Note: the PDK is modified. The flow below ran on ASAP7 with modified .lib files, in which the cells' delays, pin capacitances and power were randomly rescaled. The results are therefore not those of the original ASAP7. The other PDK files (.lef, .gds, wire RC) are unchanged.

[src/rtl/ifft4_pkg.sv]
// ifft4_pkg: shared state encoding, default width and complex type for ifft4_seq.
package ifft4_pkg;
  localparam int DW_DEF = 4;
  localparam int AW_DEF = DW_DEF + 2;
  typedef enum logic [1:0] {IDLE, ST1, ST2, DONE} state_t;
  typedef struct packed {
    logic signed [AW_DEF-1:0] re;
    logic signed [AW_DEF-1:0] im;
  } cplx_t;
  function automatic cplx_t sext(input logic signed [DW_DEF-1:0] re, input logic signed [DW_DEF-1:0] im);
    return '{re: AW_DEF'(re), im: AW_DEF'(im)};
  endfunction
endpackage

[src/rtl/ifft4_seq_cbfly.sv]
// cbfly: combinational complex radix-2 butterfly producing a+b and a-b.
module cbfly #(
  parameter int W = 6
) (
  input  logic signed [W-1:0] i_a_re,
  input  logic signed [W-1:0] i_a_im,
  input  logic signed [W-1:0] i_b_re,
  input  logic signed [W-1:0] i_b_im,
  output logic signed [W-1:0] o_s_re,
  output logic signed [W-1:0] o_s_im,
  output logic signed [W-1:0] o_d_re,
  output logic signed [W-1:0] o_d_im
);
  assign o_s_re = i_a_re + i_b_re;
  assign o_s_im = i_a_im + i_b_im;
  assign o_d_re = i_a_re - i_b_re;
  assign o_d_im = i_a_im - i_b_im;
endmodule

[src/rtl/ifft4_seq.sv]
// ifft4_seq: sequential 4-point inverse FFT, two butterfly stages then /4 scaling.
// Define IFFT4_EXACT_CHK_EN to flag bin sets that are not the transform of a real integer sequence.
module ifft4_seq
  import ifft4_pkg::*;
#(
  parameter int DW = DW_DEF
) (
  input  logic                 clk,
  input  logic                 rst,
  input  logic                 in_valid,
  output logic                 in_ready,
  input  logic signed [DW-1:0] in_re_0,
  input  logic signed [DW-1:0] in_re_1,
  input  logic signed [DW-1:0] in_re_2,
  input  logic signed [DW-1:0] in_re_3,
  input  logic signed [DW-1:0] in_im_0,
  input  logic signed [DW-1:0] in_im_1,
  input  logic signed [DW-1:0] in_im_2,
  input  logic signed [DW-1:0] in_im_3,
  output logic                 out_valid,
  input  logic                 out_ready,
  output logic signed [DW-1:0] out_re_0,
  output logic signed [DW-1:0] out_re_1,
  output logic signed [DW-1:0] out_re_2,
  output logic signed [DW-1:0] out_re_3,
  output logic [3:0]           out_bits,
  output logic                 out_err
);
  localparam int AW = DW + 2;
  typedef struct packed {
    logic signed [AW-1:0] re;
    logic signed [AW-1:0] im;
  } cx_t;
  state_t r_state, w_next;
  cx_t r_x [4];
  cx_t r_a [4];
  cx_t w_a [4];
  cx_t w_y [4];
  logic signed [DW-1:0] r_re [4];
  logic w_acc;
  always_comb begin
    in_ready = (r_state == IDLE) && !rst;
    out_valid = (r_state == DONE);
    w_acc = in_valid && in_ready;
    w_next = (r_state == IDLE) ? (w_acc ? ST1 : IDLE) :
             (r_state == ST1)  ? ST2 :
             (r_state == ST2)  ? DONE :
             (out_ready ? IDLE : DONE);
  end
  // stage 1 pairs (x0,x2)->a0,a1 and (x1,x3)->a2,a3
  for (genvar g = 0; g < 2; g++) begin : g_st1
    cbfly #(.W(AW)) u_bf (
      .i_a_re(r_x[g].re), .i_a_im(r_x[g].im), .i_b_re(r_x[g+2].re), .i_b_im(r_x[g+2].im),
      .o_s_re(w_a[2*g].re), .o_s_im(w_a[2*g].im), .o_d_re(w_a[2*g+1].re), .o_d_im(w_a[2*g+1].im)
    );
  end
  cbfly #(.W(AW)) u_st2 (
    .i_a_re(r_a[0].re), .i_a_im(r_a[0].im), .i_b_re(r_a[2].re), .i_b_im(r_a[2].im),
    .o_s_re(w_y[0].re), .o_s_im(w_y[0].im), .o_d_re(w_y[2].re), .o_d_im(w_y[2].im)
  );
  assign w_y[1] = '{re: r_a[1].re - r_a[3].im, im: r_a[1].im + r_a[3].re};
  assign w_y[3] = '{re: r_a[1].re + r_a[3].im, im: r_a[1].im - r_a[3].re};
  always_ff @(posedge clk or posedge rst) begin
    if (rst) begin
      r_state <= IDLE;
      r_x <= '{default: '0};
      r_a <= '{default: '0};
      r_re <= '{default: '0};
    end else begin
      r_state <= w_next;
      if (w_acc)
        r_x <= '{'{AW'(in_re_0), AW'(in_im_0)}, '{AW'(in_re_1), AW'(in_im_1)},
                 '{AW'(in_re_2), AW'(in_im_2)}, '{AW'(in_re_3), AW'(in_im_3)}};
      if (r_state == ST1) r_a <= w_a;
      if (r_state == ST2)
        for (int i = 0; i < 4; i++) r_re[i] <= DW'(w_y[i].re >>> 2);
    end
  end
`ifdef IFFT4_EXACT_CHK_EN
  logic r_err, w_err;
  always_comb begin
    w_err = 1'b0;
    for (int i = 0; i < 4; i++) w_err = w_err | (|w_y[i].re[1:0]) | (|w_y[i].im);
  end
  always_ff @(posedge clk or posedge rst) begin
    if (rst) r_err <= 1'b0;
    else if (r_state == ST2) r_err <= w_err;
    else if (r_state == DONE && out_ready) r_err <= 1'b0;
  end
  assign out_err = r_err;
`else
  logic w_unused;
  assign w_unused = ^{w_y[0].im, w_y[1].im, w_y[2].im, w_y[3].im,
                      w_y[0].re[1:0], w_y[1].re[1:0], w_y[2].re[1:0], w_y[3].re[1:0]};
  assign out_err = 1'b0;
`endif
  assign out_re_0 = r_re[0];
  assign out_re_1 = r_re[1];
  assign out_re_2 = r_re[2];
  assign out_re_3 = r_re[3];
  assign out_bits = {r_re[3][0], r_re[2][0], r_re[1][0], r_re[0][0]};
endmodule

[config.mk]
export PLATFORM = asap7
export DESIGN_NAME = ifft4_seq
export DESIGN_NICKNAME = d
export VERILOG_FILES = /design/src/rtl/ifft4_pkg.sv /design/src/rtl/ifft4_seq_cbfly.sv /design/src/rtl/ifft4_seq.sv
export SDC_FILE = /design/constraint.sdc
export NUM_CORES = 1
export LEC_CHECK = 0
export BC_NLDM_LIB_FILES = /design/modified/asap7sc7p5t_AO_RVT_FF_nldm_211120.lib /design/modified/asap7sc7p5t_INVBUF_RVT_FF_nldm_220122.lib /design/modified/asap7sc7p5t_OA_RVT_FF_nldm_211120.lib /design/modified/asap7sc7p5t_SIMPLE_RVT_FF_nldm_211120.lib /design/modified/asap7sc7p5t_SEQ_RVT_FF_nldm_220123.lib
export BUFFER_PORTS_ARGS = -buffer_cell BUFx2_ASAP7_75t_R
export CAP_MARGIN = 20
export CORE_ASPECT_RATIO = 1.25
export CORE_MARGIN = 1
export CORE_UTILIZATION = 52
export CORNER = BC
export DETAILED_ROUTE_END_ITERATION = 7
export HOLD_SLACK_MARGIN = 15.0
export PLACE_DENSITY = 0.82
export SLEW_MARGIN = 15
export SYNTH_ARGS = -nofsm -noshare
export SYNTH_HDL_FRONTEND = slang
export SYNTH_SLANG_ARGS = --single-unit
export TNS_END_PERCENT = 100
[constraint.sdc]
# times in ps, capacitances in fF
create_clock -name clk -period 140 [get_ports clk]
set_input_delay 21 -clock clk [delete_from_list [all_inputs] [get_ports clk]]
set_output_delay 21 -clock clk [all_outputs]
set_load 1 [all_outputs]
[asap7_excerpts/config.mk]
# Excerpt of asap7/config.mk
# A value set with ?= is a default, which the design's own settings replace.
export DONT_USE_CELLS          = *x1p*_ASAP7* *xp*_ASAP7*
export DONT_USE_CELLS          += SDF* ICG*
export MIN_ROUTING_LAYER       ?= M2
export MIN_CLK_ROUTING_LAYER   ?= M4
export MAX_ROUTING_LAYER       ?= M7
[asap7_excerpts/tech.lef]
# Excerpt of asap7/lef/asap7_tech_1x_201209.lef
LAYER M1
  TYPE ROUTING ;
  DIRECTION VERTICAL ;
  PITCH 0.036 ;
  WIDTH 0.018 ;
END M1
LAYER M2
  TYPE ROUTING ;
  DIRECTION HORIZONTAL ;
  WIDTH 0.018 ;
  PITCH 0.045 0.036 ;
END M2
LAYER M3
  TYPE ROUTING ;
  DIRECTION VERTICAL ;
  PITCH 0.036 ;
  WIDTH 0.018 ;
END M3
LAYER M4
  TYPE ROUTING ;
  DIRECTION HORIZONTAL ;
  PITCH 0.048 ;
  WIDTH 0.024 ;
END M4
LAYER M5
  TYPE ROUTING ;
  DIRECTION VERTICAL ;
  PITCH 0.048 ;
  WIDTH 0.024 ;
END M5
LAYER M6
  TYPE ROUTING ;
  DIRECTION HORIZONTAL ;
  PITCH 0.064 ;
  WIDTH 0.032 ;
END M6
LAYER M7
  TYPE ROUTING ;
  DIRECTION VERTICAL ;
  PITCH 0.064 ;
  WIDTH 0.032 ;
  TYPE ROUTING ;
  DIRECTION VERTICAL ;
END M7
# Excerpt of asap7/lef/asap7sc7p5t_28_R_1x_220121a.lef
SITE asap7sc7p5t
  CLASS CORE ;
  SIZE 0.054 BY 0.270 ;
END asap7sc7p5t
[asap7_excerpts/setRC.tcl]
# Excerpt of asap7/setRC.tcl
# kohm/um and fF/um, for estimates until the routed wires are extracted.
set_layer_rc -layer M2 -resistance 4.62311E-02 -capacitance 1.84542E-01
set_layer_rc -layer M3 -resistance 3.63251E-02 -capacitance 1.53955E-01
set_layer_rc -layer M4 -resistance 2.03083E-02 -capacitance 1.89434E-01
set_layer_rc -layer M5 -resistance 1.93005E-02 -capacitance 1.71593E-01
set_layer_rc -layer M6 -resistance 1.18619E-02 -capacitance 1.76146E-01
set_layer_rc -layer M7 -resistance 1.25311E-02 -capacitance 1.47030E-01
set_wire_rc -signal -resistance 3.23151E-02 -capacitance 1.73323E-01
set_wire_rc -clock -resistance 5.13971E-02 -capacitance 1.44549E-01
[asap7_excerpts/modified/cells.lib]
/* modified .lib (not the original values) */
/* An excerpt, not the whole library; the values are the modified ones that the flow read. Cells:
   for some kinds of gate, the type with the most instances after synthesis of run 1. Some cells of
   the worst setup path after layout of run 1 are included. Delay tables are given for some arcs of
   that path, cut to the rows and columns near its slews and loads. Where several tables fit an
   arc's edges, the slowest sets its delay; tables that set no delay on this path are left out.
   Further tables are examples, with their first few index points only. All files have the units and
   conditions of the first. Everything else is left out. */
/* /design/modified/asap7sc7p5t_AO_RVT_FF_nldm_211120.lib (modified) */
library (asap7sc7p5t_AO_RVT_FF_nldm_211120) {
  delay_model : table_lookup;
  capacitive_load_unit (1,ff);
  leakage_power_unit : "1pW";
  time_unit : "1ps";
  voltage_unit : "1V";
  nom_voltage : 0.77;
  lu_table_template (delay_template_7x7_x1) {
    variable_1 : input_net_transition;
    variable_2 : total_output_net_capacitance;
  }
  cell (AO21x1_ASAP7_75t_R) {
    area : 0.08748;
    leakage_power () {
      value : 193.556;
    }
    pin (Y) {
      direction : output;
      function : "(A1 * A2) + (B)";
    }
    pin (A1) {
      direction : input;
      capacitance : 0.595208;
    }
    pin (A2) {
      direction : input;
      capacitance : 0.608806;
    }
    pin (B) {
      direction : input;
      capacitance : 0.609084;
    }
  }
  cell (AOI21x1_ASAP7_75t_R) {
    area : 0.11664;
    pin (Y) {
      direction : output;
      function : "(!A1 * !B) + (!A2 * !B)";
      timing () {
        related_pin : "B";
        timing_sense : negative_unate;
        timing_type : combinational;
        when : "(A1 * !A2)";
        cell_rise (delay_template_7x7_x1) {
          index_1 ("5, 10");
          index_2 ("0.36, 0.72");
          values ( \
            "3.48859, 4.01435", \
            "4.26652, 4.79363" \
          );
        }
      }
    }
    pin (A1) {
      direction : input;
      capacitance : 1.1902;
    }
    pin (A2) {
      direction : input;
      capacitance : 1.04618;
    }
    pin (B) {
      direction : input;
      capacitance : 1.19196;
    }
  }
}
/* /design/modified/asap7sc7p5t_INVBUF_RVT_FF_nldm_220122.lib (modified) */
library (asap7sc7p5t_INVBUF_RVT_FF_nldm_211120) {
  lu_table_template (delay_template_7x7_x1) {
    variable_1 : input_net_transition;
    variable_2 : total_output_net_capacitance;
  }
  cell (BUFx2_ASAP7_75t_R) {
    area : 0.0729;
    leakage_power () {
      value : 144.384;
    }
    pin (Y) {
      direction : output;
      function : "A";
      timing () {
        related_pin : "A";
        timing_sense : positive_unate;
        timing_type : combinational;
        cell_rise (delay_template_7x7_x1) {
          index_1 ("5, 10, 20");
          index_2 ("1.44, 2.88");
          values ( \
            "11.1647, 13.1768", \
            "12.5062, 14.5133", \
            "14.8837, 16.8782" \
          );
        }
      }
    }
    pin (A) {
      direction : input;
      capacitance : 0.455863;
    }
  }
  cell (INVx1_ASAP7_75t_R) {
    area : 0.04374;
    leakage_power () {
      value : 48.5981;
    }
    pin (Y) {
      direction : output;
      function : "!A";
      timing () {
        related_pin : "A";
        timing_sense : negative_unate;
        timing_type : combinational;
        cell_rise (delay_template_7x7_x1) {
          index_1 ("5, 10");
          index_2 ("0.72, 1.44");
          values ( \
            "3.80956, 5.2581", \
            "4.89367, 6.49158" \
          );
        }
      }
    }
    pin (A) {
      direction : input;
      capacitance : 0.608507;
    }
  }
}
/* /design/modified/asap7sc7p5t_OA_RVT_FF_nldm_211120.lib (modified) */
library (asap7sc7p5t_OA_RVT_FF_nldm_211120) {
  lu_table_template (delay_template_7x7_x1) {
    variable_1 : input_net_transition;
    variable_2 : total_output_net_capacitance;
  }
  power_lut_template (power_template_7x7_x1) {
    variable_1 : input_transition_time;
    variable_2 : total_output_net_capacitance;
  }
  cell (OA21x2_ASAP7_75t_R) {
    area : 0.10206;
    leakage_power () {
      value : 224.947;
    }
    pin (Y) {
      direction : output;
      function : "(A1 * B) + (A2 * B)";
      timing () {
        related_pin : "A1";
        timing_sense : positive_unate;
        timing_type : combinational;
        cell_rise (delay_template_7x7_x1) {
          index_1 ("5, 10, 20");
          index_2 ("1.44, 2.88");
          values ( \
            "8.83686, 10.2666", \
            "9.66258, 11.0927", \
            "11.2457, 12.6611" \
          );
        }
      }
      internal_power () {
        related_pin : "B";
        when : "(!A1 * A2)";
        rise_power (power_template_7x7_x1) {
          index_1 ("5, 10, 20");
          index_2 ("1.44, 2.88");
          values ( \
            "0.161403, 0.168872", \
            "0.157017, 0.163991", \
            "0.153482, 0.158472" \
          );
        }
      }
    }
    pin (A1) {
      direction : input;
      capacitance : 0.587439;
    }
    pin (A2) {
      direction : input;
      capacitance : 0.616065;
    }
    pin (B) {
      direction : input;
      capacitance : 0.604505;
    }
  }
}
/* /design/modified/asap7sc7p5t_SIMPLE_RVT_FF_nldm_211120.lib (modified) */
library (asap7sc7p5t_SIMPLE_RVT_FF_nldm_250407) {
  lu_table_template (delay_template_7x7) {
    variable_1 : input_net_transition;
    variable_2 : total_output_net_capacitance;
  }
  power_lut_template (power_template_7x7) {
    variable_1 : input_transition_time;
    variable_2 : total_output_net_capacitance;
  }
  cell (AND2x2_ASAP7_75t_R) {
    area : 0.08748;
    cell_leakage_power : 271.427;
    leakage_power () {
      value : 271.427;
    }
    pin (Y) {
      direction : output;
      function : "(A * B)";
    }
    pin (A) {
      direction : input;
      capacitance : 0.492008;
    }
    pin (B) {
      direction : input;
      capacitance : 0.502;
    }
  }
  cell (AND3x1_ASAP7_75t_R) {
    area : 0.08748;
    pin (Y) {
      direction : output;
      function : "(A * B * C)";
      timing () {
        related_pin : "B";
        timing_sense : positive_unate;
        timing_type : combinational;
        cell_fall (delay_template_7x7) {
          index_1 ("20, 40");
          index_2 ("0.72, 1.44");
          values ( \
            "8.4919, 9.59834", \
            "10.5422, 11.6894" \
          );
        }
      }
    }
    pin (A) {
      direction : input;
      capacitance : 0.56839;
    }
    pin (B) {
      direction : input;
      capacitance : 0.532829;
    }
    pin (C) {
      direction : input;
      capacitance : 0.561513;
    }
  }
  cell (FAx1_ASAP7_75t_R) {
    area : 0.20412;
    cell_leakage_power : 338.852;
    leakage_power () {
      value : 338.852;
    }
    pin (CON) {
      direction : output;
      function : "(!A * !B) + (!A * !CI) + (!B * !CI)";
      timing () {
        related_pin : "A";
        timing_sense : negative_unate;
        timing_type : combinational;
        when : "(B * !CI)";
        cell_rise (delay_template_7x7) {
          index_1 ("20, 40");
          index_2 ("1.44, 2.88");
          values ( \
            "20.8034, 28.0205", \
            "24.9536, 32.6126" \
          );
        }
      }
      timing () {
        related_pin : "A";
        timing_sense : negative_unate;
        timing_type : combinational;
        when : "(!B * CI)";
        cell_fall (delay_template_7x7) {
          index_1 ("10, 20");
          index_2 ("0.72, 1.44, 2.88");
          values ( \
            "11.8909, 14.7603, 20.432", \
            "13.6926, 16.7081, 22.385" \
          );
        }
      }
      internal_power () {
        related_pin : "CI";
        rise_power (power_template_7x7) {
          index_1 ("5, 10, 20");
          index_2 ("0.72, 1.44, 2.88");
          values ( \
            "0.462313, 0.465497, 0.467842", \
            "0.455509, 0.460502, 0.464815", \
            "0.444804, 0.452086, 0.459151" \
          );
        }
      }
    }
    pin (SN) {
      direction : output;
      function : "(A * B * !CI) + (A * !B * CI) + (!A * B * CI) + (!A * !B * !CI)";
      timing () {
        related_pin : "A";
        timing_sense : non_unate;
        timing_type : combinational;
        cell_fall (delay_template_7x7) {
          index_1 ("20, 40");
          index_2 ("0.72, 1.44");
          values ( \
            "29.3194, 38.1302", \
            "33.0527, 42.212" \
          );
        }
      }
    }
    pin (A) {
      direction : input;
      capacitance : 1.92068;
    }
    pin (B) {
      direction : input;
      capacitance : 2.10746;
    }
    pin (CI) {
      direction : input;
      capacitance : 1.55221;
    }
  }
  cell (NAND2x1_ASAP7_75t_R) {
    area : 0.08748;
    cell_leakage_power : 121.218;
    leakage_power () {
      value : 121.218;
    }
    pin (Y) {
      direction : output;
      function : "(!A) + (!B)";
      timing () {
        related_pin : "A";
        timing_sense : negative_unate;
        timing_type : combinational;
        cell_rise (delay_template_7x7) {
          index_1 ("5, 10");
          index_2 ("0.72, 1.44");
          values ( \
            "4.65296, 5.85432", \
            "5.63639, 6.84492" \
          );
        }
      }
    }
    pin (A) {
      direction : input;
      capacitance : 0.938713;
    }
    pin (B) {
      direction : input;
      capacitance : 0.940078;
    }
  }
  cell (NOR2x1_ASAP7_75t_R) {
    area : 0.08748;
    cell_leakage_power : 85.3236;
    leakage_power () {
      value : 85.3236;
    }
    pin (Y) {
      direction : output;
      function : "(!A * !B)";
      timing () {
        related_pin : "A";
        timing_sense : negative_unate;
        timing_type : combinational;
        cell_rise (delay_template_7x7) {
          index_1 ("10, 20");
          index_2 ("1.44, 2.88, 5.76");
          values ( \
            "9.06264, 12.4437, 19.1155", \
            "10.8336, 14.5904, 21.3246" \
          );
        }
      }
    }
    pin (A) {
      direction : input;
      capacitance : 0.904235;
    }
    pin (B) {
      direction : input;
      capacitance : 0.916478;
    }
  }
  cell (OR3x1_ASAP7_75t_R) {
    area : 0.08748;
    cell_leakage_power : 132.508;
    leakage_power () {
      value : 132.508;
    }
    pin (Y) {
      direction : output;
      function : "(A) + (B) + (C)";
      timing () {
        related_pin : "A";
        timing_sense : positive_unate;
        timing_type : combinational;
        cell_rise (delay_template_7x7) {
          index_1 ("5, 10");
          index_2 ("0.72, 1.44, 2.88");
          values ( \
            "5.49204, 6.63636, 8.78119", \
            "6.26571, 7.41147, 9.56043" \
          );
        }
      }
    }
    pin (A) {
      direction : input;
      capacitance : 0.692917;
    }
    pin (B) {
      direction : input;
      capacitance : 0.649978;
    }
    pin (C) {
      direction : input;
      capacitance : 0.685044;
    }
  }
  cell (TIEHIx1_ASAP7_75t_R) {
    area : 0.04374;
    cell_leakage_power : 2.15347;
    leakage_power () {
      value : 2.15347;
    }
    pin (H) {
      direction : output;
      function : "1";
    }
  }
  cell (XNOR2x2_ASAP7_75t_R) {
    area : 0.16038;
    cell_leakage_power : 401.349;
    leakage_power () {
      value : 401.349;
    }
    pin (Y) {
      direction : output;
      function : "(A * B) + (!A * !B)";
      timing () {
        related_pin : "A";
        timing_sense : non_unate;
        timing_type : combinational;
        cell_rise (delay_template_7x7) {
          index_1 ("5, 10, 20");
          index_2 ("1.44, 2.88");
          values ( \
            "18.6618, 20.7024", \
            "19.7016, 21.7472", \
            "21.5216, 23.5645" \
          );
        }
      }
    }
    pin (A) {
      direction : input;
      capacitance : 0.941549;
    }
    pin (B) {
      direction : input;
      capacitance : 0.882476;
    }
  }
}
/* /design/modified/asap7sc7p5t_SEQ_RVT_FF_nldm_220123.lib (modified) */
library (asap7sc7p5t_SEQ_RVT_FF_nldm_220123) {
  lu_table_template (delay_template_7x7) {
    variable_1 : input_net_transition;
    variable_2 : total_output_net_capacitance;
  }
  power_lut_template (passive_power_template_7x1) {
    variable_1 : input_transition_time;
  }
  cell (DFFASRHQNx1_ASAP7_75t_R) {
    area : 0.37908;
    leakage_power () {
      value : 531.972;
    }
    pin (QN) {
      direction : output;
      function : "IQN";
      timing () {
        related_pin : "CLK";
        timing_sense : non_unate;
        timing_type : rising_edge;
        cell_fall (delay_template_7x7) {
          index_1 ("10, 20, 40");
          index_2 ("2.88, 5.76");
          values ( \
            "31.8744, 38.2304", \
            "33.7254, 40.0818", \
            "36.4562, 42.8178" \
          );
        }
      }
    }
    pin (CLK) {
      direction : input;
      capacitance : 0.417616;
      internal_power () {
        when : "(!D * !RESETN * !SETN * !QN)";
        rise_power (passive_power_template_7x1) {
          index_1 ("5, 10, 20");
          values ( \
            "0.26091, 0.257135, 0.253478" \
          );
        }
      }
    }
    pin (D) {
      direction : input;
      capacitance : 0.517446;
    }
    pin (RESETN) {
      direction : input;
      capacitance : 0.666414;
    }
    pin (SETN) {
      direction : input;
      capacitance : 0.966502;
    }
    ff (IQN,IQNN) {
      clear : "!SETN";
      clocked_on : "CLK";
      next_state : "!D";
      preset : "!RESETN";
    }
  }
}
Results with the modified .lib:
The excerpt's cells in the synthesized netlist of run 1 --
Cells by type:
- DFFASRHQNx1 | number 61, area 23.124 um^2
- OA21x2 | number 52, area 5.307 um^2
- NAND2x1 | number 46, area 4.024 um^2
- INVx1 | number 42, area 1.837 um^2
- FAx1 | number 20, area 4.082 um^2
- BUFx2 | number 13, area 0.948 um^2
- AND2x2 | number 11, area 0.962 um^2
- OR3x1 | number 10, area 0.875 um^2
- AO21x1 | number 8, area 0.700 um^2
- XNOR2x2 | number 6, area 0.962 um^2
- AND3x1 | number 5, area 0.437 um^2
- AOI21x1 | number 4, area 0.467 um^2
- NOR2x1 | number 3, area 0.262 um^2
- TIEHIx1 | number 1, area 0.044 um^2
- types not in the excerpt (15) | number 34, area 3.951 um^2
- total | number 316, area 47.983 um^2

Slew, load and delay along the final worst setup path of run 1 --
Loads are pin plus wire capacitance. Wire resistance can move a delay away from a plain table lookup.
Launch: path kind flip-flop to flip-flop, clock arrival at the launching flip-flop 35.6 ps
Arc by arc:
- DFFASRHQNx1 | timing arc CLK to QN, edge in and out rise to fall, wire delay to the input 0.0 ps, slew at the input 16.7 ps, fanout 3, load 3.11 fF, cell delay 33.5 ps
- NOR2x1 | timing arc A to Y, edge in and out fall to rise, wire delay to the input 0.4 ps, slew at the input 19.0 ps, fanout 2, load 2.71 fF, cell delay 13.9 ps
- FAx1 | timing arc A to CON, edge in and out rise to fall, wire delay to the input 0.2 ps, slew at the input 18.9 ps, fanout 1, load 2.15 fF, cell delay 19.2 ps
- FAx1 | timing arc A to CON, edge in and out fall to rise, wire delay to the input 0.2 ps, slew at the input 29.0 ps, fanout 1, load 2.00 fF, cell delay 25.5 ps
- FAx1 | timing arc A to SN, edge in and out rise to fall, wire delay to the input 0.1 ps, slew at the input 38.0 ps, fanout 1, load 0.72 fF, cell delay 32.7 ps
- AND3x1 | timing arc B to Y, edge in and out fall to fall, wire delay to the input 0.1 ps, slew at the input 23.3 ps, fanout 1, load 1.42 fF, cell delay 9.8 ps
- AOI21x1 | timing arc B to Y, edge in and out fall to rise, wire delay to the input 0.1 ps, slew at the input 5.6 ps, fanout 1, load 0.67 fF, cell delay 4.0 ps
At the end point: data arrival time 175.4 ps, required time 166.3 ps, path slack -9.1 ps

Results with the modified .lib:
==> results.sh, run 1 <==
export IMPL_yosysSeqAreaShare=0.482
export IMPL_synth_flop_cell="DFFASRHQNx1"
export IMPL_clock_skew_ps=2.88
export IMPL_synth_comb_area_leader="compound AO/OA/AOI/OAI gates"
export IMPL_synthTopCellsByArea="DFFASRHQNx1 (48%), OA21x2 (11%), FAx1 (8.5%)"
export IMPL_worstSetupEndpointType="flip-flop"
export IMPL_startpoint_type="flip-flop"
export IMPL_clk_transition_reported_paths_ps=17
export IMPL_ios=59
export IMPL_grt_pass1_vias=3385
export IMPL_synthAdderAreaFrac=0.0988
export IMPL_fin_ws_ps=-9.07
export IMPL_gp_congestion=0.541
export IMPL_area_growth_pct=32.3
export IMPL_die_x_um=10.6
export IMPL_yosysTopAreaCell="DFFASRHQNx1"
export IMPL_timing_final_crit_share=1.06
export IMPL_start_util=0.534
export IMPL_routed_wl_m3_um=475
export IMPL_critPathBufInv=0
export IMPL_h_tree_depth=3
export IMPL_async_flop_share=1.00
export IMPL_cp_max_fo=3
export IMPL_cts_tree="built"
export IMPL_crit_path_frequent_cell="FAx1"
export IMPL_fill_cells=428
export IMPL_drive_above_1_share=0.488
export IMPL_drc=0
export IMPL_hpwlAfterDp_um=578
export IMPL_peakVddDrop_mv=15.7
export IMPL_rsz0062_at_grt="yes"
export IMPL_violations="setup timing"
export IMPL_slowest_delay_ps=33
export IMPL_maxCapViolCount=0
export IMPL_nets=573
export IMPL_relSlewSlack=0.668
export IMPL_drt_iter0_markers=91
export IMPL_routed_wl_um=874
export IMPL_fp_dieH_um=12.7
export IMPL_cp_num_cells=6
export IMPL_rr_worst_depth=6
export IMPL_drv_slew=0
export IMPL_yosysMostFrequentCell="DFFASRHQNx1"
export IMPL_grtUsageTotal=0.0867
export IMPL_fmax_mhz=6710
export IMPL_overflow=0
export IMPL_tightest_slew_ps=106
export IMPL_grt_start_max_net_pins=62
export IMPL_cp_top_family="adder cells"
export IMPL_max_clock_path_buffers=2
export IMPL_netlist_area_um2=48.0
export IMPL_worstPathRequired_ps=166
export IMPL_synth_top_cell_area_share=0.482
export IMPL_ys_ff_latch=61
export IMPL_wl_per_cell_um=1.46
export IMPL_layoutNonFillerInstCount=599
export IMPL_n_antenna_cell=0
export IMPL_ant_nets=0
export IMPL_status="finished, violations left"
export IMPL_row_count=39
export IMPL_root_buffer="BUFx2"
export IMPL_port_buffers=49
export IMPL_ys_top_cells_by_count="DFFASRHQNx1 (61), OA21x2 (52), NAND2x1 (46)"
export IMPL_clock_sinks=61
export IMPL_firstDrtPassIters=4
export IMPL_cts_buffers=9
export IMPL_vias=3366
export IMPL_regArea_um2=23.1
export IMPL_dpl_cell_area_um2=56.7
export IMPL_clk_insertion_delay_late_ps=36
export IMPL_grt_pass1_wl_mm=1.49
export IMPL_place_ws_ps=-3.61
export IMPL_power_density_nw_per_um2=65700
export IMPL_worstPathArrival_ps=175
export IMPL_m4WireLength_um=80
export IMPL_finalInstanceArea_um2=63.5
export IMPL_ys_types=29
export IMPL_fin_crit_ps=149
export IMPL_synth_simple_area_share=0.150
export IMPL_path_class="reg -> reg"
export IMPL_ys_warn_count=1
export IMPL_syn_area_per_cell_um2=0.152
export IMPL_multi_input_area_um2=20.8
export IMPL_coreArea_um2=89.8
export IMPL_hold_violations=0
export IMPL_wl_m2_um=281
export IMPL_fin_util=0.707
export IMPL_synth_xor_area_frac=0.0234
export IMPL_cpMaxStageDelayCell="DFFASRHQNx1"
export IMPL_place_inst=507
export IMPL_p_leak_nw=69.7
export IMPL_whs_path_depth=4
export IMPL_path_cells="NOR2x1, FAx1, FAx1, FAx1, AND3x1, AOI21x1"
export IMPL_dieArea_um2=135
export IMPL_synth_compound_area_frac=0.162
export IMPL_min_path_type="in -> reg"
export IMPL_setup_violations_final=5
export IMPL_syn_inst=316
export IMPL_via_per_inst=5.62
## final timing paths
| check | startpoint | end | slack [ps] |
|---|---|---|---|
| setup / recovery | r_x[42] | r_a[45] | -9 |
| max in group asynchronous | rst | r_x[1] | 93 |
| hold / removal | rst | r_state[0] | 16 |
| hold reg to reg | out_re_3[1] | out_re_3[1] | 28 |
| setup reg to reg | r_x[42] | r_a[45] | -9 |
| min in group asynchronous | rst | r_a[45] | 23 |
## sequential cells by signal, summed over array words and instances (netlist names)
| register | count |
|---|---|
| r_x | 24 |
| r_a | 19 |
| out_re_0 | 4 |
| out_re_1 | 4 |
| out_re_2 | 4 |
| out_re_3 | 4 |
| r_state | 2 |
## worst min-delay path, delay by kind of cell
| family | cells | cell delay (ps) |
|---|---|---|
| buffers and inverters | 2 | 27 |
| AND/OR/NAND/NOR | 2 | 11 |
## repair_timing
action	4_1_cts	5_1_grt
setup endpoints to repair	5	7
pin swaps	6	9
setup buffers	0	1
gates resized for setup	1	1
hold buffers	76	0
hold endpoints to repair	26	0
## layout make-up
cell class                      instances  share of cell area
Sequential cell                        61               0.364
Tap cell                               78              0.0358
Clock inverter                          2             0.00184
Multi-Input combinational cell        188               0.328
Inverter                               44              0.0315
Tie cell                               62              0.0427
Clock buffer                           13              0.0156
Timing Repair Buffer                  151               0.181
## metal layers
metal,track usage,up-vias,share of wire
M5,0.0416,0,0.041
M6,0,0,0
M2,0.166,1859,0.32
M4,0.0269,36,0.092
M1,-,1287,-
M7,0,-,0
M3,0.189,184,0.54
## kinds of logic after synthesis
kind of cell | count (synthesis)
xor gates and xnor gates | 7
DFF | 61
other | 2
adders and majority gates | 25
and+or+nand+nor | 82
buffers and inverters | 65
AOI/OAI and AO/OA | 74
## cell usage in the layout (no fill, tap or decap), drive strengths merged, types with 8 or more instances in the layout
master,synthesis,layout
BUF,21,164
DFFASRHQN,61,61
TIEHI,1,61
OA21,52,52
NAND2,46,46
INV,44,46
FA,20,20
AND2,11,11
OR3,10,10
AO21,8,8
## power by group
part / internal, W / switching (W) / total [W]
sequential: 0.000936 / 0.000277 / 0.00121
clock: 0.000148 / 0.000195 / 0.000343
combinational: 0.00146 / 0.00116 / 0.00262
## stage by stage
stage          hold slack [ps]  power [W]  setup TNS (ps)
3_3_place_gp              28.1    0.00358           -3.39
2_1_floorplan             22.5    0.00320           -2.72
6_report                  15.6    0.00417           -25.0
3_5_place_dp              28.2    0.00363           -11.3
5_1_grt                   16.1    0.00435           -56.0
4_1_cts                   16.4    0.00415           -23.2
No activity file was read; power rests on OpenSTA's default activity.
==> inputs of run 2 (changes only) <==
--- a/config.mk
+++ b/config.mk
@@ -8,9 +8,11 @@
 export BC_NLDM_LIB_FILES = /design/modified/asap7sc7p5t_AO_RVT_FF_nldm_211120.lib /design/modified/asap7sc7p5t_INVBUF_RVT_FF_nldm_220122.lib /design/modified/asap7sc7p5t_OA_RVT_FF_nldm_211120.lib /design/modified/asap7sc7p5t_SIMPLE_RVT_FF_nldm_211120.lib /design/modified/asap7sc7p5t_SEQ_RVT_FF_nldm_220123.lib
 export BUFFER_PORTS_ARGS = -buffer_cell BUFx2_ASAP7_75t_R
 export CAP_MARGIN = 20
+export CELL_PAD_IN_SITES_DETAIL_PLACEMENT = 0
+export CELL_PAD_IN_SITES_GLOBAL_PLACEMENT = 1
 export CORE_ASPECT_RATIO = 1.25
 export CORE_MARGIN = 1
-export CORE_UTILIZATION = 52
+export CORE_UTILIZATION = 42
 export CORNER = BC
 export DETAILED_ROUTE_END_ITERATION = 7
 export HOLD_SLACK_MARGIN = 15.0
Results with the modified .lib:
==> results.sh, run 2 (same netlist as run 1, synthesis figures left out) <==
export IMPL_status="finished, violations left"
export IMPL_violations="setup timing"
export IMPL_finalPower_w=0.00427
export IMPL_critPathBufInv=0
export IMPL_worstSetupEndpointType="flip-flop"
export IMPL_ios=59
export IMPL_timing_final_crit_share=1.03
export IMPL_drv_slew=0
export IMPL_max_clock_path_buffers=2
export IMPL_overflow=0
export IMPL_root_buffer="BUFx4"
export IMPL_largest_reg_flops=24
export IMPL_peakVddDrop_mv=21.8
export IMPL_dieArea_um2=161
export IMPL_hold_violations=0
export IMPL_tightest_slew_ps=102
export IMPL_worstPathRequired_ps=168
export IMPL_clock_skew_ps=1.84
export IMPL_drive_above_1_share=0.493
export IMPL_power_density_nw_per_um2=66200
export IMPL_wl_per_cell_um=1.32
export IMPL_crit_start="r_a[42]"
export IMPL_cp_top_family="adder cells"
export IMPL_drt_iter0_markers=57
export IMPL_fp_dieH_um=14.0
export IMPL_slowest_delay_ps=33
export IMPL_cpMaxStageDelayCell="DFFASRHQNx1"
export IMPL_path_cells="OR2x2, MAJx2, MAJx2, OAI21x1, FAx1, NAND2x1, OA21x2"
export IMPL_top_regs="r_x: 24 flops, r_a: 19 flops"
export IMPL_startpoint_type="flip-flop"
export IMPL_fin_util=0.585
export IMPL_maxCapViolCount=0
export IMPL_grt_pass1_wl_mm=1.41
export IMPL_vias=3319
export IMPL_grt_start_max_net_pins=62
export IMPL_cp_max_fo=4
export IMPL_gp_congestion=0.520
export IMPL_hold_start="in_valid"
export IMPL_ant_nets=0
export IMPL_via_per_inst=5.41
export IMPL_rsz0062_at_grt="yes"
export IMPL_clk_transition_reported_paths_ps=12
export IMPL_relSlewSlack=0.682
export IMPL_cts_buffers=9
export IMPL_p_leak_nw=70.8
export IMPL_port_buffers=49
export IMPL_regMostFlops="r_x"
export IMPL_n_antenna_cell=0
export IMPL_cts_tree="built"
export IMPL_firstDrtPassIters=3
export IMPL_die_x_um=11.6
export IMPL_grt_pass1_vias=3260
export IMPL_clk_insertion_delay_late_ps=37
export IMPL_min_path_type="in -> reg"
export IMPL_coreArea_um2=110
export IMPL_area_growth_pct=34.4
export IMPL_hpwlAfterDp_um=564
export IMPL_clock_sinks=61
export IMPL_path_class="reg -> reg"
export IMPL_start_util=0.435
export IMPL_final_common_cell="BUFx2"
export IMPL_fmax_mhz=6910
export IMPL_most_common_layout_cells="BUFx2 (128), DFFASRHQNx1 (61), TIEHIx1 (61)"
export IMPL_h_tree_depth=3
export IMPL_setup_violations_final=5
export IMPL_r2r_start="r_a[42]"
export IMPL_grtUsageTotal=0.0667
export IMPL_fin_ws_ps=-4.77
export IMPL_crit_path_frequent_cell="MAJx2"
export IMPL_row_count=43
export IMPL_worstPathArrival_ps=172
export IMPL_drc=0
export IMPL_nets=578
export IMPL_routed_wl_um=808
export IMPL_fin_crit_ps=145
run 2: metrics by stage:
| step | setup WS (ps) | cells | setup TNS (ps) | hold WS [ps] | area (um2) |
|---|---|---|---|---|---|
| after floorplan | -2.72 | 376 | -2.72 | 22.5 | 50.6 |
| after global placement | -2.29 | 516 | -8.88 | 28.2 | 57.0 |
| after detailed placement | -3.77 | 516 | -14.9 | 28.3 | 57.0 |
| after CTS | -5.51 | 611 | -22.6 | 20.0 | 64.3 |
| after global routing | -12.1 | 613 | -45.7 | 19.8 | 64.5 |
| final | -4.77 | 613 | -14.5 | 21.0 | 64.5 |
run 2: cell type report:
type / count / area (um2)
fillers: 595 / 45.8
flip-flops and latches: 61 / 23.1
multi-input cells: 188 / 20.8
repair buffers: 156 / 11.8
tie cells: 62 / 2.71
well taps: 86 / 2.51
inverters: 44 / 2.00
clock buffers: 12 / 1.27
clock inverters: 4 / 0.248
run 2: per-layer routing:
metal  GRT usage  vias up  wire length (um)
M1             -     1298                 -
M2         0.147     1856               308
M3         0.135      139               415
M4        0.0173       26                56
M5        0.0283        0                28
M6             0        0                 0
M7             0        -                 0
run 2: worst reg2reg max path: stages, from the launching register on:
cell and delay [ps]:
DFFASRHQNx1 33, OR2x2 11, MAJx2 19, MAJx2 19, OAI21x1 7, FAx1 31, NAND2x1 6, OA21x2 9
run 2: repair_timing:
| action | 4_1_cts | 5_1_grt |
|---|---|---|
| gates resized for setup | 1 | 2 |
| endpoints found under the setup margin | 5 | 7 |
| pin swaps | 7 | 4 |
| hold buffers | 79 | 0 |
| endpoints found under the hold margin | 26 | 0 |
| setup buffers | 0 | 2 |
run 2: power by group:
group	leakage (nW)	total [W]	internal (W)	switching (W)
Sequential	20.9	0.00122	0.000939	0.000278
Clock	1.79	0.000443	0.000236	0.000207
Combinational	48.1	0.00261	0.00147	0.00113
run 2: worst paths after layout:
check / end / slack (ps) / cells after the start
min in group asynchronous: out_re_2[2] / 30 / 4
min: r_state[0] / 21 / 6
max reg2reg: out_re_3[2] / -5 / 7
max in group asynchronous: r_x[25] / 87 / 4
min reg2reg: out_re_0[1] / 28 / 2
max: out_re_3[2] / -5 / 7
==> inputs of run 3 (changes only) <==
--- a/config.mk
+++ b/config.mk
@@ -17,6 +17,7 @@
 export DETAILED_ROUTE_END_ITERATION = 7
 export HOLD_SLACK_MARGIN = 15.0
 export PLACE_DENSITY = 0.82
+export SKIP_CTS_REPAIR_TIMING = 1
 export SLEW_MARGIN = 15
 export SYNTH_ARGS = -nofsm -noshare
 export SYNTH_HDL_FRONTEND = slang
Results with the modified .lib:
==> results.sh, run 3 (same netlist as run 1, synthesis figures left out) <==
export IMPL_worstPathArrival_ps=171
export IMPL_drt_iter0_markers=53
export IMPL_fin_ws_ps=-3.58
export IMPL_largest_reg_flops=24
export IMPL_drc=0
export IMPL_rsz0062_at_grt="yes"
export IMPL_grtUsageTotal=0.0610
export IMPL_via_per_inst=5.37
export IMPL_path_cells="OR2x2, MAJx2, MAJx2, OAI21x1, FAx1, NAND2x1, OA21x2"
export IMPL_hpwlAfterDp_um=564
export IMPL_crit_path_frequent_cell="MAJx2"
export IMPL_clk_insertion_delay_late_ps=37
export IMPL_grt_pass1_wl_mm=1.27
export IMPL_most_common_layout_cells="BUFx2 (128), DFFASRHQNx1 (61), TIEHIx1 (61)"
export IMPL_setup_violations_final=5
export IMPL_fp_dieH_um=14.0
export IMPL_min_path_type="in -> reg"
export IMPL_area_growth_pct=34.4
export IMPL_grtUsagem2=0.144
export IMPL_setup_tns_ps=-12.8
export IMPL_dieArea_um2=161
export IMPL_vias=3294
export IMPL_place_ws_ps=-3.77
export IMPL_maxCapViolCount=0
export IMPL_ant_nets=0
export IMPL_layoutNonFillerInstCount=613
export IMPL_grt_use_m4=0.0163
export IMPL_grt_pass1_vias=2813
export IMPL_wl_per_cell_um=1.32
export IMPL_n_antenna_cell=0
export IMPL_peakVddDrop_mv=21.7
export IMPL_hold_violations=0
export IMPL_cp_max_fo=4
export IMPL_gp_congestion=0.520
export IMPL_overflow=0
export IMPL_path_class="reg -> reg"
export IMPL_die_x_um=11.6
export IMPL_clock_skew_ps=1.98
export IMPL_busiest_layer="M2"
export IMPL_firstDrtPassIters=3
export IMPL_max_clock_path_buffers=2
export IMPL_place_inst=516
export IMPL_clk_transition_reported_paths_ps=12
export IMPL_port_buffers=49
export IMPL_start_util=0.435
export IMPL_clock_sinks=61
export IMPL_drive_above_1_share=0.493
export IMPL_cts_tree="built"
export IMPL_routed_wl_um=807
export IMPL_fin_crit_ps=144
export IMPL_cts_buffers=9
export IMPL_startpoint_type="flip-flop"
export IMPL_status="finished, violations left"
export IMPL_worstSetupEndpointType="flip-flop"
export IMPL_p_leak_nw=70.9
export IMPL_slowest_delay_ps=33
export IMPL_violations="setup timing"
export IMPL_regMostFlops="r_x"
export IMPL_fmax_mhz=6960
export IMPL_ios=59
export IMPL_tightest_slew_ps=101
export IMPL_h_tree_depth=3
export IMPL_m3_usage=0.112
export IMPL_top_regs="r_x: 24 flops, r_a: 19 flops"
export IMPL_power_density_nw_per_um2=66100
export IMPL_final_common_cell="BUFx2"
export IMPL_cpMaxStageDelayCell="DFFASRHQNx1"
export IMPL_grt_start_max_net_pins=62
export IMPL_timing_final_crit_share=1.03
export IMPL_row_count=43
export IMPL_coreArea_um2=110
export IMPL_relSlewSlack=0.685
export IMPL_worstPathRequired_ps=168
export IMPL_root_buffer="BUFx4"
export IMPL_nets=578
export IMPL_drv_slew=0
[run 3: critical path: cells and delay by family (launching register included)]
family / cells / cell delay (ps)
compound gates: 2 / 14
fa+ha+maj: 3 / 68
simple gates: 2 / 19
flops: 1 / 33
[run 3: layout make-up]
class / instances / area (um2)
tie cells: 62 / 2.71
fillers: 604 / 45.8
repair buffers: 156 / 11.8
inverters: 44 / 2.00
flip-flops and latches: 61 / 23.1
clock buffers: 12 / 1.27
multi-input cells: 188 / 20.8
clock inverters: 4 / 0.248
well taps: 86 / 2.51
[run 3: where the power goes]
part | total [W] | switching (W) | internal (W) | leakage, nW
sequential | 0.00122 | 0.000279 | 0.000939 | 20.9
clock | 0.000440 | 0.000204 | 0.000236 | 1.79
combinational | 0.00261 | 0.00113 | 0.00147 | 48.1
[run 3: worst paths after layout]
kind	slack (ps)	cells past startpoint	endpoint	from
setup / recovery	-4	7	out_re_3[2]	r_a[42]
hold / removal	22	6	r_state[0]	in_valid
setup reg to reg	-4	7	out_re_3[2]	r_a[42]
hold reg to reg	28	2	out_re_3[1]	out_re_3[1]
max in group asynchronous	87	4	r_x[6]	rst
min in group asynchronous	30	4	out_re_2[2]	rst
[run 3: routing by layer]
layer / vias to the layer above / share of wire / wire (um)
M7: - / 0 / 0
M6: 0 / 0 / 0
M5: 0 / 0.037 / 30
M4: 26 / 0.069 / 56
M3: 153 / 0.51 / 410
M2: 1817 / 0.38 / 308
M1: 1298 / - / -
[run 3: through the flow]
step                total power (W)  utilization  instance area [um2]  hold slack (ps)
CTS                         0.00407        0.530                 58.5            -8.07
detailed placement          0.00362        0.516                 57.0             28.3
finish                      0.00426        0.585                 64.5             21.8
global route                0.00446        0.585                 64.5             19.8
floorplan                   0.00320            -                 50.6             22.5
global placement            0.00359        0.516                 57.0             28.2
